==> src/rtl/lsram_arb_pkg.sv <==
// ---------------------------------------------------------------------------
// lsram_arb_pkg
// Shared types and default widths for the LSRAM two-port arbiter.
//   owner_e   : arbiter state / winner of a cycle (idle, port A, port B)
//   rd_tag_t  : per-read tag carried alongside the RAM read latency
// ---------------------------------------------------------------------------
package lsram_arb_pkg;

  localparam int DEF_ADDR_W   = 11;
  localparam int DEF_DATA_W   = 40;
  localparam int DEF_RD_LAT   = 1;
  localparam int DEF_MAX_HOLD = 4;

  typedef enum logic [1:0] {
    OWN_IDLE = 2'd0,
    OWN_A    = 2'd1,
    OWN_B    = 2'd2
  } owner_e;

  typedef struct packed {
    logic vld;
    logic own_b;
  } rd_tag_t;

endpackage

==> src/rtl/lsram_port_arbiter_if.sv <==
// ---------------------------------------------------------------------------
// lsram_port_arbiter_if
// One requester command/response port of the LSRAM arbiter.
//   req/we/addr/wdata : command from requester (held stable until gnt)
//   gnt               : command accepted this cycle
//   rvalid/rdata      : read data returned to the issuing port
// Modports: master = requester side, slave = arbiter side.
// ---------------------------------------------------------------------------
interface lsram_port_arbiter_if
  import lsram_arb_pkg::*;
#(
  parameter int ADDR_W = DEF_ADDR_W,
  parameter int DATA_W = DEF_DATA_W
) ();

  logic              req;
  logic              we;
  logic [ADDR_W-1:0] addr;
  logic [DATA_W-1:0] wdata;
  logic              gnt;
  logic              rvalid;
  logic [DATA_W-1:0] rdata;

  modport master (
    output req, we, addr, wdata,
    input  gnt, rvalid, rdata
  );

  modport slave (
    input  req, we, addr, wdata,
    output gnt, rvalid, rdata
  );

endinterface

==> src/rtl/lsram_arb_rdpipe.sv <==
// ---------------------------------------------------------------------------
// lsram_arb_rdpipe
// RD_LAT-deep shift register of read tags that tracks which port issued each
// accepted read, so the RAM read data can be steered back to it.
//   HCLK, HRESETN        : clock, async active-low clear (drops in-flight tags)
//   i_tag                : {vld, own_b} of this cycle's accepted read
//   a_rvalid, b_rvalid   : one-cycle strobes when the RAM data belongs to A / B
// ---------------------------------------------------------------------------
module lsram_arb_rdpipe
  import lsram_arb_pkg::*;
#(
  parameter int RD_LAT = DEF_RD_LAT
) (
  input  logic    HCLK,
  input  logic    HRESETN,
  input  rd_tag_t i_tag,
  output logic    a_rvalid,
  output logic    b_rvalid
);

  rd_tag_t r_pipe [RD_LAT];

  always_ff @(posedge HCLK or negedge HRESETN) begin
    if (!HRESETN) begin
      for (int i = 0; i < RD_LAT; i++) r_pipe[i] <= '0;
    end else begin
      r_pipe[0] <= i_tag;
      for (int i = 1; i < RD_LAT; i++) r_pipe[i] <= r_pipe[i-1];
    end
  end

  assign a_rvalid = r_pipe[RD_LAT-1].vld & ~r_pipe[RD_LAT-1].own_b;
  assign b_rvalid = r_pipe[RD_LAT-1].vld &  r_pipe[RD_LAT-1].own_b;

endmodule

==> src/rtl/lsram_port_arbiter.sv <==
// ---------------------------------------------------------------------------
// lsram_port_arbiter
// Shares one registered-read LSRAM port between requester A (AHB side) and
// requester B (loader/scrubber). Round-robin with a bounded hold window;
// at most one command accepted per cycle, driven to the RAM the same cycle.
//   HCLK, HRESETN      : clock, async active-low reset
//   a_if, b_if         : requester ports (slave modport)
//   mem_blk_en/mem_wen : RAM read / write enable for the accepted command
//   mem_addr/mem_wdata : RAM address / write data (hold last value when idle)
//   mem_rdata          : RAM read data, returned RD_LAT cycles after the read
//
// state    | meaning
// OWN_IDLE | nothing accepted last cycle
// OWN_A    | port A won last cycle
// OWN_B    | port B won last cycle
// ---------------------------------------------------------------------------
module lsram_port_arbiter
  import lsram_arb_pkg::*;
#(
  parameter int ADDR_W   = DEF_ADDR_W,
  parameter int DATA_W   = DEF_DATA_W,
  parameter int RD_LAT   = DEF_RD_LAT,
  parameter int MAX_HOLD = DEF_MAX_HOLD
) (
  input  logic                HCLK,
  input  logic                HRESETN,
  lsram_port_arbiter_if.slave a_if,
  lsram_port_arbiter_if.slave b_if,
  output logic                mem_blk_en,
  output logic                mem_wen,
  output logic [ADDR_W-1:0]   mem_addr,
  output logic [DATA_W-1:0]   mem_wdata,
  input  logic [DATA_W-1:0]   mem_rdata
);

  localparam int              HOLD_W   = (MAX_HOLD > 1) ? $clog2(MAX_HOLD) : 1;
  localparam logic [HOLD_W-1:0] HOLD_LIM = HOLD_W'(MAX_HOLD - 1);

  owner_e              r_state;
  owner_e              w_next;
  logic [HOLD_W-1:0]   r_hold_cnt;
  logic                r_rr_b;
  logic [ADDR_W-1:0]   r_last_addr;
  logic [DATA_W-1:0]   r_last_wdata;
  logic                w_a_req;
  logic                w_b_req;
  logic                w_both;
  logic                w_hold_ok;
  rd_tag_t             w_rd_tag;
  logic                w_a_rvalid;
  logic                w_b_rvalid;

  // Requests are masked while reset is held so no grant or RAM strobe can
  // escape combinationally during reset.
  assign w_a_req   = a_if.req & HRESETN;
  assign w_b_req   = b_if.req & HRESETN;
  assign w_both    = w_a_req & w_b_req;
  assign w_hold_ok = (r_hold_cnt < HOLD_LIM);

  // State register, hold counter and round-robin pointer
  always_ff @(posedge HCLK or negedge HRESETN) begin
    if (!HRESETN) begin
      r_state    <= OWN_IDLE;
      r_hold_cnt <= '0;
      r_rr_b     <= 1'b0;
    end else begin
      r_state <= w_next;
      if ((w_next != OWN_IDLE) && (w_next == r_state)) begin
        if (r_hold_cnt != HOLD_LIM) r_hold_cnt <= r_hold_cnt + 1'b1;
      end else begin
        r_hold_cnt <= '0;
      end
      // Pointer goes to whoever lost a contested cycle.
      if (w_both) r_rr_b <= (w_next == OWN_A);
    end
  end

  // Next-state (winner of this cycle)
  always_comb begin
    w_next = OWN_IDLE;
    case (r_state)
      OWN_A: begin
        if (w_a_req && (!w_b_req || w_hold_ok)) w_next = OWN_A;
        else if (w_b_req)                       w_next = OWN_B;
      end
      OWN_B: begin
        if (w_b_req && (!w_a_req || w_hold_ok)) w_next = OWN_B;
        else if (w_a_req)                       w_next = OWN_A;
      end
      default: begin
        if (w_both)       w_next = r_rr_b ? OWN_B : OWN_A;
        else if (w_a_req) w_next = OWN_A;
        else if (w_b_req) w_next = OWN_B;
      end
    endcase
  end

  // Outputs: grants and RAM command mux
  always_comb begin
    a_if.gnt   = (w_next == OWN_A);
    b_if.gnt   = (w_next == OWN_B);
    mem_wen    = 1'b0;
    mem_blk_en = 1'b0;
    mem_addr   = r_last_addr;
    mem_wdata  = r_last_wdata;
    case (w_next)
      OWN_A: begin
        mem_wen    = a_if.we;
        mem_blk_en = ~a_if.we;
        mem_addr   = a_if.addr;
        mem_wdata  = a_if.wdata;
      end
      OWN_B: begin
        mem_wen    = b_if.we;
        mem_blk_en = ~b_if.we;
        mem_addr   = b_if.addr;
        mem_wdata  = b_if.wdata;
      end
      default: ;
    endcase
  end

  // Last accepted address/data, presented to the RAM while idle
  always_ff @(posedge HCLK or negedge HRESETN) begin
    if (!HRESETN) begin
      r_last_addr  <= '0;
      r_last_wdata <= '0;
    end else if (w_next != OWN_IDLE) begin
      r_last_addr  <= mem_addr;
      r_last_wdata <= mem_wdata;
    end
  end

  assign w_rd_tag.vld   = mem_blk_en;
  assign w_rd_tag.own_b = (w_next == OWN_B);

  lsram_arb_rdpipe #(
    .RD_LAT (RD_LAT)
  ) u_rdpipe (
    .HCLK     (HCLK),
    .HRESETN  (HRESETN),
    .i_tag    (w_rd_tag),
    .a_rvalid (w_a_rvalid),
    .b_rvalid (w_b_rvalid)
  );

  assign a_if.rvalid = w_a_rvalid;
  assign b_if.rvalid = w_b_rvalid;
  assign a_if.rdata  = w_a_rvalid ? mem_rdata : '0;
  assign b_if.rdata  = w_b_rvalid ? mem_rdata : '0;

endmodule

==> src/flat_wrapper.sv <==
// flat-port wrapper written by rule: the top's interface ports become plain ports
module lsram_port_arbiter_flat import lsram_arb_pkg::*;
#(
  parameter int ADDR_W   = DEF_ADDR_W,
  parameter int DATA_W   = DEF_DATA_W,
  parameter int RD_LAT   = DEF_RD_LAT,
  parameter int MAX_HOLD = DEF_MAX_HOLD
)
  (HCLK, HRESETN, mem_blk_en, mem_wen, mem_addr, mem_wdata, mem_rdata, a_if_req, a_if_we, a_if_addr, a_if_wdata, a_if_gnt, a_if_rvalid, a_if_rdata, b_if_req, b_if_we, b_if_addr, b_if_wdata, b_if_gnt, b_if_rvalid, b_if_rdata);
  lsram_port_arbiter_if #(.ADDR_W(ADDR_W), .DATA_W(DATA_W)) a_if_i ();
  lsram_port_arbiter_if #(.ADDR_W(ADDR_W), .DATA_W(DATA_W)) b_if_i ();
  input  logic HCLK;
  input  logic HRESETN;
  output logic mem_blk_en;
  output logic mem_wen;
  output logic [ADDR_W-1:0] mem_addr;
  output logic [DATA_W-1:0] mem_wdata;
  input  logic [DATA_W-1:0] mem_rdata;
  input wire logic [$bits(a_if_i.req)-1:0] a_if_req;
  input wire logic [$bits(a_if_i.we)-1:0] a_if_we;
  input wire logic [$bits(a_if_i.addr)-1:0] a_if_addr;
  input wire logic [$bits(a_if_i.wdata)-1:0] a_if_wdata;
  output wire logic [$bits(a_if_i.gnt)-1:0] a_if_gnt;
  output wire logic [$bits(a_if_i.rvalid)-1:0] a_if_rvalid;
  output wire logic [$bits(a_if_i.rdata)-1:0] a_if_rdata;
  input wire logic [$bits(b_if_i.req)-1:0] b_if_req;
  input wire logic [$bits(b_if_i.we)-1:0] b_if_we;
  input wire logic [$bits(b_if_i.addr)-1:0] b_if_addr;
  input wire logic [$bits(b_if_i.wdata)-1:0] b_if_wdata;
  output wire logic [$bits(b_if_i.gnt)-1:0] b_if_gnt;
  output wire logic [$bits(b_if_i.rvalid)-1:0] b_if_rvalid;
  output wire logic [$bits(b_if_i.rdata)-1:0] b_if_rdata;
  assign a_if_i.req = a_if_req;
  assign a_if_i.we = a_if_we;
  assign a_if_i.addr = a_if_addr;
  assign a_if_i.wdata = a_if_wdata;
  assign a_if_gnt = a_if_i.gnt;
  assign a_if_rvalid = a_if_i.rvalid;
  assign a_if_rdata = a_if_i.rdata;
  assign b_if_i.req = b_if_req;
  assign b_if_i.we = b_if_we;
  assign b_if_i.addr = b_if_addr;
  assign b_if_i.wdata = b_if_wdata;
  assign b_if_gnt = b_if_i.gnt;
  assign b_if_rvalid = b_if_i.rvalid;
  assign b_if_rdata = b_if_i.rdata;
  lsram_port_arbiter #(.ADDR_W(ADDR_W), .DATA_W(DATA_W), .RD_LAT(RD_LAT), .MAX_HOLD(MAX_HOLD)) u_core (.HCLK(HCLK), .HRESETN(HRESETN), .a_if(a_if_i), .b_if(b_if_i), .mem_blk_en(mem_blk_en), .mem_wen(mem_wen), .mem_addr(mem_addr), .mem_wdata(mem_wdata), .mem_rdata(mem_rdata));
endmodule
==> config.mk <==
export PLATFORM = asap7
export DESIGN_NAME = lsram_port_arbiter_flat
export DESIGN_NICKNAME = d
export VERILOG_FILES = /design/src/rtl/lsram_arb_pkg.sv /design/src/rtl/lsram_port_arbiter_if.sv /design/src/rtl/lsram_arb_rdpipe.sv /design/src/rtl/lsram_port_arbiter.sv /design/src/flat_wrapper.sv
export SDC_FILE = /design/constraint.sdc
export NUM_CORES = 1
export LEC_CHECK = 0
export BUFFER_PORTS_ARGS = -buffer_cell BUFx2_ASAP7_75t_R
export CORE_ASPECT_RATIO = 1.2
export CORE_MARGIN = 1.2
export CORE_UTILIZATION = 40
export CORNER = TC
export DETAILED_ROUTE_END_ITERATION = 6
export PLACE_DENSITY = 0.86
export SLEW_MARGIN = 0
export SYNTH_ARGS = -nofsm -noshare
export SYNTH_HDL_FRONTEND = slang
export SYNTH_SLANG_ARGS = --single-unit
==> constraint.sdc <==
# times in ps, capacitances in fF
create_clock -name HCLK -period 571 [get_ports HCLK]
set_clock_uncertainty 15 [all_clocks]
set_input_delay 85.65 -clock HCLK [delete_from_list [all_inputs] [get_ports HCLK]]
set_output_delay 85.65 -clock HCLK [all_outputs]
set_load 0.5 [all_outputs]
==> results by group, run 1 <==
Synthesis
  – Most frequent cell after synthesis: AO222x2
  – Post-synth top area share: around two fifths
  – Yosys warns: 1
  – Primary FF master, synth: DFFASRHQNx1
  – Synth cell types: 22
  – Post-synth ARST share: 100.0%
  – Mapped Area: 55.45 sq um
  – Register area share after synthesis: 38.97%
  – Post-synth top cells: AO222x2, INVx1, DFFASRHQNx1, AND2x2, AND3x1
  – Post-Syn Instances: 370
  – Syn avg cell area: 0.1499 sq um
  – Yosys top cell by area: DFFASRHQNx1
  – Yosys reg bits: 57
  – Leading post-synthesis cells by cell area: DFFASRHQNx1, AO222x2, AND2x2

Setup path
  – Worst Path Required: between 400 and 500 ps
  – Worst Reg-to-Reg Cells: 6
  – Crit-path slowest cell: AO222x2
  – Setup slack, reg-to-reg: 224 ps
  – CP startpoint: HRESETN
  – Crit path arrival time: ~420 ps
  – CP max stage delay: 61 ps
  – Cell mode on critical path: BUFx2
  – Worst r2r dst: u_core.r_last_addr[10]
  – Setup crit start kind: primary input
  – Worst setup EP type: output pin
  – CP Class: primary input to output pin
  – Maximum fanout along the worst path: 80
  – Cell chain of the critical path: BUFx2, NAND2x1, OR3x1, OA211x2, AO21x2, BUFx10, AO222x2, BUFx2
  – Worst setup endpoint: mem_wdata[27]
  – R2R Path Start: u_core.r_state[1]

CTS
  – CTS H-tree lvls: 3
  – Sink Count: 57
  – Root buffer cell: BUFx4
  – Setup bufs post-CTS: 0
  – Hold Buf Count CTS: 0
  – Worst skew pair latency: 60 ps
  – CTS tree: built
  – Clock-pin slew on the worst setup and hold paths: 19 ps
  – CTS Buf Count: 9
  – Worst-case clock buffer depth: 2
  – CTS resizes: 0

STA
  – Slew at the pin closest to its max-slew limit: 272.7 ps
  – Post-layout min period: 516.6 ps
  – Max-slew violations: 0
  – Final hold vios: 0
  – Final setup TNS: 0 ps
  – Max frequency: 1936 MHz
  – RSZ-0062 raised after global routing: false
  – Final period utilization: 90.46%
  – Final Setup Violations: 0
  – Slew HR: 14.78%

Route
  – DR vias: approximately 5800
  – M4 WL: 234 um
  – DR WL/cell: 2.286 um
  – WL M3: 860 um
  – Vias per cell: roughly 7.4
  – First-pass detailed-route iteration total: 4
  – Wl on M2: around 550 um
  – Antenna Violating Nets Remaining: 0
  – Initial DRC count: 236
  – # DRC: 0
  – Max Used Layer: M5
  – Routed wire length: 1.781 mm

Layout
  – # diodes: 0
  – Final nets: 830
  – Share of cells above drive strength 1: between 60% and 70%
  – Layout Utilization: 59.05%
  – Area Growth Syn to Fin: 44.49%

Power
  – Seq pwr share: 33.7%
  – Clock power frac: about 22%
  – Sw Pwr: 0.1280 mW
  – Pint: between 0.2 and 0.3 mW
  – Max rail drop VDD: 2.224 mV
  – Switching share of power: 31.32%
  – Gate power share: ~45%
  – Pwr Total: 0.4088 mW
  – Pleak: 61.44 nW
  – Pwr Density: 5103 mW/mm^2

Placed design
  – Gpl congestion: about 0.56
  – DPL Wire Length: around 1.4 mm
  – Port Buffer Count: 284

Floorplanning
  – Core region area: roughly 140 sq um
  – Initial core utilization: 40.87%
  – DIE HEIGHT: 15.30 um
  – Die area: 201.1 sq um
  – Die width: 13.15 um
  – Num rows: 47
  – Ports: 285

Worst hold path
  – Hold WC Path Type: primary input to async pin

Global route
  – Grt ovf: 0
  – Pin count of the biggest net entering global routing: 103
  – Tot GR Track Use: 10.07%
  – First-pass GRT wire length: 2.673 mm
  – Vias in the first global route: 5306

Job
  – Max Cap Viol: 0

Outcome
  – Outcome: completed
worst min path at each step:
stage,startpoint,cells past startpoint,slack (ps),to
2_1_floorplan,HRESETN,0,49,u_core.r_hold_cnt[0]
3_5_place_dp,u_core.r_hold_cnt[1],2,59,u_core.r_hold_cnt[1]
4_1_cts,HRESETN,1,20,u_core.r_state[1]
6_report,HRESETN,1,21,u_core.r_state[0]
3_3_place_gp,u_core.r_hold_cnt[1],2,59,u_core.r_hold_cnt[1]
5_1_grt,HRESETN,1,19,u_core.r_state[0]
layout by cell type (no fill, tap or decap), types with 2 or more instances in the layout:
cell	instances
AND2x2	42
AND3x1	41
AO21x2	2
AO222x2	102
AO22x1	2
AOI21x1	2
BUFx10	2
BUFx2	284
BUFx3	4
BUFx4	9
BUFx8	3
DFFASRHQNx1	57
INVx1	58
MAJx2	2
NAND2x1	5
NOR2x1	3
TIEHIx1	57
final cells by class:
| type | count | area [sq um] |
|---|---|---|
| inverters | 58 | 2.537 |
| fillers | 674 | 55.56 |
| tie cells | 57 | 2.493 |
| flip-flops and latches | 57 | 21.61 |
| clock buffers | 12 | 1.443 |
| clock inverters | 2 | 0.1604 |
| multi-input cells | 208 | 27.53 |
| well taps | 94 | 2.741 |
| repair buffers | 291 | 21.61 |
metal layers:
layer  track usage, %  vias up
M1                  -     2042
M2              19.95     2964
M3              20.40      617
M4              4.477      147
M5              4.374        0
M6                  0        0
M7                  0        -
flip-flops by register name, indices dropped and copies added (netlist names):
signal,cells
u_core.u_rdpipe.r_pipe,1
u_core.r_rr_b,1
u_core.r_last_wdata,40
u_core.r_last_addr,11
u_core.r_state,2
u_core.r_hold_cnt,2
cells by family after synthesis:
| family | Yosys count | synth area share (%) |
|---|---|---|
| other | 1 | 0.07889 |
| AO/OA/AOI/OAI | 113 | 34.45 |
| AND/OR/NAND/NOR | 93 | 14.70 |
| buffers and inverters | 104 | 11.33 |
| flip-flops | 57 | 38.97 |
| adder cells (fa/ha/maj) | 2 | 0.4733 |
worst max-delay path, delay by kind of cell:
kind / cells / cell delay, ps
AOI/OAI and AO/OA: 3 / 122
buffers and inverters: 3 / 96
and+or+nand+nor: 2 / 66
power by group through the flow:
stage	clock [mW]	combinational, mW	sequential, mW
2_1_floorplan	0	0.117	0.139
3_3_place_gp	0	0.179	0.140
5_1_grt	0.0938	0.190	0.139
3_5_place_dp	0	0.181	0.140
6_report	0.0881	0.183	0.138
4_1_cts	0.0895	0.182	0.138
per-stage QoR:
| stage | instance area [sq um] | cells | hold slack [ps] | worst slack, ps |
|---|---|---|---|---|
| global placement | 78.51 | 765 | 59.24 | 93.19 |
| floorplan | 57.90 | 426 | 49.49 | 188.9 |
| CTS | 80.12 | 779 | 20.33 | 75.95 |
| global route | 80.12 | 779 | 18.62 | 53.78 |
| finish | 80.12 | 779 | 20.64 | 54.45 |
| detailed placement | 78.51 | 765 | 59.30 | 81.79 |
No activity file was read; power rests on OpenSTA's default activity.
==> inputs of run 2 (changes only) <==
==> constraint.sdc (replaced) <==
# times in ps, capacitances in fF
create_clock -name HCLK -period 571 [get_ports HCLK]
set_clock_uncertainty 15 [all_clocks]
set_input_delay 114.2 -clock HCLK [delete_from_list [all_inputs] [get_ports HCLK]]
set_output_delay 114.2 -clock HCLK [all_outputs]
set_load 0.5 [all_outputs]
==> run 2 against run 1 <==
Effect of this change: worst hold slack improved by 40 ps; die area unchanged; design area grew 0.91%; via count grew 1.4%; sequential cell count unchanged; power about the same; core utilization is 0.54 points higher; largest power group unchanged.
==> results by group, run 2 (synthesis gave the netlist of run 1 again) <==
Placed design
  – DPL Wire Length: 1.446 mm
  – Cells after DPL: 770
  – Gpl congestion: 0.5739
  – Port Buffer Count: between 200 and 300
  – Worst Setup Slack post-DPL: 56.74 ps

Power
  – Pwr Density: 5053 mW/mm^2
  – Pleak: roughly 62 nW
  – Seq pwr share: ~34%
  – Switching share of power: 34.10%
  – Max rail drop VDD: approximately 2.7 mV
  – Sw Pwr: 0.1393 mW
  – Gate power share: ~45%
  – Pint: 0.2691 mW
  – Clock power frac: 21.1%

Layout
  – Multi-input logic area: 27.53 sq um
  – Fillers: 664
  – Most common cell after layout, fill and taps aside: BUFx2
  – Share of cells above drive strength 1: approximately two thirds
  – Final nets: 835
  – Largest reg by FF count: u_core.r_last_wdata
  – Area Growth Syn to Fin: 45.81%
  – # diodes: 0
  – Fin cells: 786
  – Regs by FF count: u_core.r_last_wdata (40), u_core.r_last_addr (11)
  – Max FFs per register: 40
  – Most frequent cells in the layout: BUFx2, AO222x2, INVx1
  – Register area: between 20 and 25 sq um

Floorplanning
  – Num rows: 47
  – DIE HEIGHT: 15.30 um
  – Ports: 285
  – Die area: 201.1 sq um
  – Initial core utilization: 40.87%
  – Core region area: 135.7 sq um
  – Die width: 13.15 um

CTS
  – Worst skew pair latency: ~62 ps
  – CTS Buf Count: 9
  – Hold Buf Count CTS: 0
  – Sink Count: 57
  – Clock-pin slew on the worst setup and hold paths: approximately 23 ps
  – CTS resizes: 0
  – CTS tree: built
  – Worst-case clock buffer depth: 2
  – Root buffer cell: BUFx4
  – Setup bufs post-CTS: 0
  – CTS H-tree lvls: 3

Setup path
  – Crit path arrival time: about 400 ps
  – CP Class: primary input to output pin
  – Maximum fanout along the worst path: between 60 and 70
  – Worst Path Required: 442 ps
  – Worst setup EP type: output pin
  – Setup crit start kind: primary input

STA
  – Hold WS: roughly 60 ps
  – Post-layout min period: between 500 and 600 ps
  – Slew at the pin closest to its max-slew limit: approximately 270 ps
  – Setup WS post-layout: around 42 ps
  – Final hold vios: 0
  – Slew HR: 15.22%
  – Max frequency: about 1900 MHz
  – Max-slew violations: 0
  – Final period utilization: 92.70%
  – Final setup TNS: 0 ps
  – RSZ-0062 raised after global routing: false
  – Final Setup Violations: 0

Route
  – DR WL/cell: 2.321 um
  – Vias per cell: approximately 7.4
  – Initial DRC count: about 230
  – DR vias: just under 6000
  – First-pass detailed-route iteration total: 4
  – Routed wire length: 1.824 mm
  – # DRC: 0
  – Antenna Violating Nets Remaining: 0

Global route
  – Pin count of the biggest net entering global routing: 66
  – Grt ovf: 0
  – First-pass GRT wire length: between 2 and 3 mm
  – Vias in the first global route: approximately 5300
  – Tot GR Track Use: 10.30%

Job
  – Max Cap Viol: 0

Worst hold path
  – Hold WC Path Type: flop to flop

Outcome
  – Outcome: completed
-- run 2: changes by cell type in the layout (fill, tap and decap cells not counted) --
cell,delta
BUFx3,+3
BUFx8,-3
INVx5,+3
BUFx6f,+2
CKINVDCx5p33,+1
INVx3,+1
-- run 2: per-stage QoR --
| stage | util [%] | power (mW) | area, sq um |
|---|---|---|---|
| 2_1_floorplan | - | 0.2559 | 57.90 |
| 6_report | 59.59 | 0.4085 | 80.85 |
| 5_1_grt | 59.59 | 0.4223 | 80.85 |
| 3_3_place_gp | 58.27 | 0.3208 | 79.07 |
| 4_1_cts | 59.59 | 0.4084 | 80.85 |
| 3_5_place_dp | 58.27 | 0.3235 | 79.07 |
-- run 2: cell type report --
| type | instances | area share [%] |
|---|---|---|
| timing repair buffer | 296 | 27.41 |
| multi-input combinational | 208 | 34.05 |
| tap | 94 | 3.390 |
| inverter | 58 | 3.138 |
| tie | 57 | 3.084 |
| clock buffer | 9 | 1.136 |
| sequential | 57 | 26.73 |
| clock inverter | 7 | 1.064 |
-- run 2: metal layers --
metal  vias up  global-route usage [%]  share of wire (%)  routed length (um)
M1        2054                       -                  -                   -
M2        3055                   21.19                 32                 582
M3         585                   20.31                 47                 865
M4         159                   4.303                 12                 226
M5           0                   4.639                8.2                 149
M6           0                       0                  0                   0
M7           -                       0                  0                   0
-- run 2: power by group through the flow --
stage	clock network (mW)	logic, mW	registers (mW)
2_1_floorplan	0	0.117	0.139
3_3_place_gp	0	0.181	0.140
3_5_place_dp	0	0.183	0.140
4_1_cts	0.0869	0.184	0.138
5_1_grt	0.0912	0.192	0.139
6_report	0.0862	0.185	0.138
-- run 2: worst paths after layout --
path	from	endpoint	slack (ps)	cells past startpoint
hold reg to reg	u_core.r_last_addr[7]	u_core.r_last_addr[7]	60	2
setup / recovery	HRESETN	mem_wdata[39]	42	7
hold / removal	u_core.r_last_addr[7]	u_core.r_last_addr[7]	60	2
max in group asynchronous	HRESETN	u_core.r_last_wdata[33]	437	2
setup reg to reg	u_core.r_state[0]	u_core.r_last_wdata[27]	227	7
min in group asynchronous	HRESETN	u_core.r_last_addr[4]	62	2
-- run 2: worst max-delay path, stage by stage --
cell and delay (ps):
BUFx2 21, BUFx3 43, OA211x2 55, AO21x2 30, BUFx10 32, AO222x2 56, BUFx2 21
==> inputs of run 3 (changes only) <==
--- a/config.mk
+++ b/config.mk
@@ -11,8 +11,11 @@
 export CORE_UTILIZATION = 40
 export CORNER = TC
 export DETAILED_ROUTE_END_ITERATION = 6
-export PLACE_DENSITY = 0.86
+export PLACE_DENSITY = 0.87
+export RECOVER_POWER = 100
 export SLEW_MARGIN = 0
 export SYNTH_ARGS = -nofsm -noshare
 export SYNTH_HDL_FRONTEND = slang
+export SYNTH_HIERARCHICAL = 1
+export SYNTH_MINIMUM_KEEP_SIZE = 0
 export SYNTH_SLANG_ARGS = --single-unit
==> run 3 against run 2 <==
Effect of this change: synthesized cell count shrank 2.4%; area after synthesis is 1.2% lower; design area fell by 1.4%; clock power rose by 0.8%; worst setup slack got worse by 0.25 ps; via count fell by 8.6%; wire length down 7.5%.
==> results by group, run 3 <==
Route
  – Vias per cell: 6.868
  – # DRC: 0
  – DR vias: 5350
  – DR WL/cell: between 2 and 2.5 um
  – Antenna Violating Nets Remaining: 0
  – Wl on M2: 551 um
  – WL M3: 718 um
  – First-pass detailed-route iteration total: 5
  – M4 WL: 326 um
  – Initial DRC count: approximately 120
  – Routed wire length: between 1.5 and 2 mm

CTS
  – CTS H-tree lvls: 3
  – Setup bufs post-CTS: 0
  – Worst-case clock buffer depth: 2
  – CTS tree: built
  – Sink Count: 58
  – CTS Buf Count: 9
  – Clock-pin slew on the worst setup and hold paths: 21 ps
  – Worst skew pair latency: 60 ps
  – Hold Buf Count CTS: 0
  – CTS resizes: 0
  – Root buffer cell: BUFx4

Synthesis
  – Simple-gate area share of the yosys netlist: 22.91%
  – Post-synth top area share: 40.13%
  – Yosys reg bits: 58
  – Register area share after synthesis: roughly two fifths
  – Post-synth top cells: AO221x1, AND2x2, DFFASRHQNx1, NOR2x1, BUFx2
  – Syn avg cell area: between 0.15 and 0.2 sq um
  – Post-synth ARST share: 100.0%
  – Largest family of logic cells by synthesized area: compound AO/OA/AOI/OAI gates
  – Most frequent cell after synthesis: AO221x1
  – Leading post-synthesis cells by cell area: DFFASRHQNx1, AO221x1, AND2x2
  – Yosys warns: 34
  – Yosys top cell by area: DFFASRHQNx1
  – Primary FF master, synth: DFFASRHQNx1
  – Complex-gate fraction of the synthesized area: about 30%
  – Synth cell types: 26
  – Post-Syn Instances: 361
  – XOR/XNOR Fraction of Synth Area: 0%
  – Adder-cell area share of the yosys netlist: 0.4790%
  – Mapped Area: 54.79 sq um

Placed design
  – DPL Wire Length: 1.398 mm
  – Dpl cell area: 78.32 sq um
  – Cells after DPL: 764
  – Gpl congestion: 0.5790
  – Port Buffer Count: roughly 280

Floorplanning
  – Num rows: 46
  – DIE HEIGHT: 15.22 um
  – Die width: 13.08 um
  – Core region area: 132.1 sq um
  – Initial core utilization: 41.47%
  – Die area: 199.2 sq um
  – Ports: 285

Layout
  – Share of cells above drive strength 1: 58.08%
  – Most common cell after layout, fill and taps aside: BUFx2
  – Max FFs per register: 40
  – Post-route cell area: 79.75 sq um
  – Area Growth Syn to Fin: 45.56%
  – Layout Utilization: roughly 60%
  – # diodes: 0
  – Fin cells: about 780
  – Largest reg by FF count: u_core/r_last_wdata
  – Regs by FF count: u_core/r_last_wdata (40), u_core/r_last_addr (11)
  – Final nets: 831
  – Most frequent cells in the layout: BUFx2, AO221x1, AND2x2

Setup path
  – Crit path arrival time: between 400 and 500 ps
  – Worst setup EP type: output pin
  – CP Class: primary input to output pin
  – Worst Reg-to-Reg Cells: 5
  – Maximum fanout along the worst path: 66
  – Worst Path Required: around 440 ps
  – Setup crit start kind: primary input

Job
  – Max Cap Viol: 0

Outcome
  – Outcome: completed

Global route
  – M2 Use GR: 20.54%
  – Gr busiest metal: M2
  – Vias in the first global route: between 5000 and 6000
  – Tot GR Track Use: 9.682%
  – Grt ovf: 0
  – Pin count of the biggest net entering global routing: between 60 and 70
  – M3 global-route usage: 17.67%
  – M4 usage: 6.175%
  – First-pass GRT wire length: 2.486 mm

STA
  – RSZ-0062 raised after global routing: false
  – Final period utilization: 92.74%
  – Max frequency: 1888 MHz
  – Slew at the pin closest to its max-slew limit: 227.4 ps
  – Slew HR: 28.94%
  – Final Setup Violations: 0
  – Final setup TNS: 0 ps
  – Max-slew violations: 0
  – Post-layout min period: 529.5 ps
  – Final hold vios: 0

Power
  – Max rail drop VDD: ~1.3 mV
  – Pwr Density: 4891 mW/mm^2
  – Pleak: 59.63 nW
  – Pwr Total: just under 0.4 mW

Worst hold path
  – Hold WC Path Type: primary input to async pin
run 3: changes by cell type in the layout (fill, tap and decap cells not counted), moves of 2 or more:
cell / previous run / this run
AND3x1: 41 / 0
INVx1: 58 / 6
AO222x2: 102 / 0
BUFx8: 0 / 2
NOR2x1: 3 / 53
AO221x1: 0 / 102
BUFx3: 7 / 0
BUFx2: 284 / 287
INVx5: 3 / 0
AND2x2: 42 / 82
run 3: power breakdown:
group / internal [mW] / switching (mW)
combinational: 0.0896 / 0.0695
clock: 0.0428 / 0.0440
sequential: 0.132 / 0.0120
total: 0.264 / 0.126
run 3: kinds of logic (layout without fill, tap and decap cells):
logic type | count (synthesis) | after routing
simple gates | 142 | 142
compound gates | 114 | 114
flops | 58 | 58
buf+inv | 43 | 313
fa+ha+maj | 2 | 2
other cells | 2 | 58
run 3: final timing paths:
kind / startpoint / end / slack [ps]
max: HRESETN / mem_addr[2] / 41
min: HRESETN / u_core/r_last_wdata[7] / 50
max reg2reg: u_core/r_state[0] / u_core/r_last_wdata[35] / 239
min reg2reg: u_core/r_hold_cnt[0] / u_core/r_hold_cnt[1] / 59
max in group asynchronous: HRESETN / u_core/r_last_wdata[14] / 374
min in group HCLK: u_core/r_hold_cnt[0] / u_core/r_hold_cnt[1] / 59
run 3: final cells by class:
| class | instances | area, sq um |
|---|---|---|
| tie cells | 58 | 2.537 |
| fillers | 648 | 52.37 |
| repair buffers | 291 | 21.56 |
| inverters | 7 | 0.3208 |
| flip-flops and latches | 58 | 21.99 |
| multi-input cells | 258 | 29.07 |
| clock buffers | 11 | 1.268 |
| well taps | 92 | 2.683 |
| clock inverters | 4 | 0.3208 |
run 3: layer usage:
layer	vias up	share of wire [%]
M7	-	0
M6	0	0
M5	0	5.5
M4	93	19
M3	525	43
M2	2778	33
M1	1954	-
run 3: worst max-delay path, cell delays in order:
cell and delay [ps]:
BUFx2 18, BUFx6f 28, AND4x1 40, AOI21x1 13, AO21x2 44, BUFx6f 39, AO221x1 49, BUFx2 21
run 3: through the flow:
stage,setup WS [ps],hold slack (ps)
after floorplan,143.9,56.03
after global placement,62.64,58.33
after detailed placement,59.27,59.67
after CTS,58.09,51.77
after global routing,36.45,46.89
final,41.46,49.73
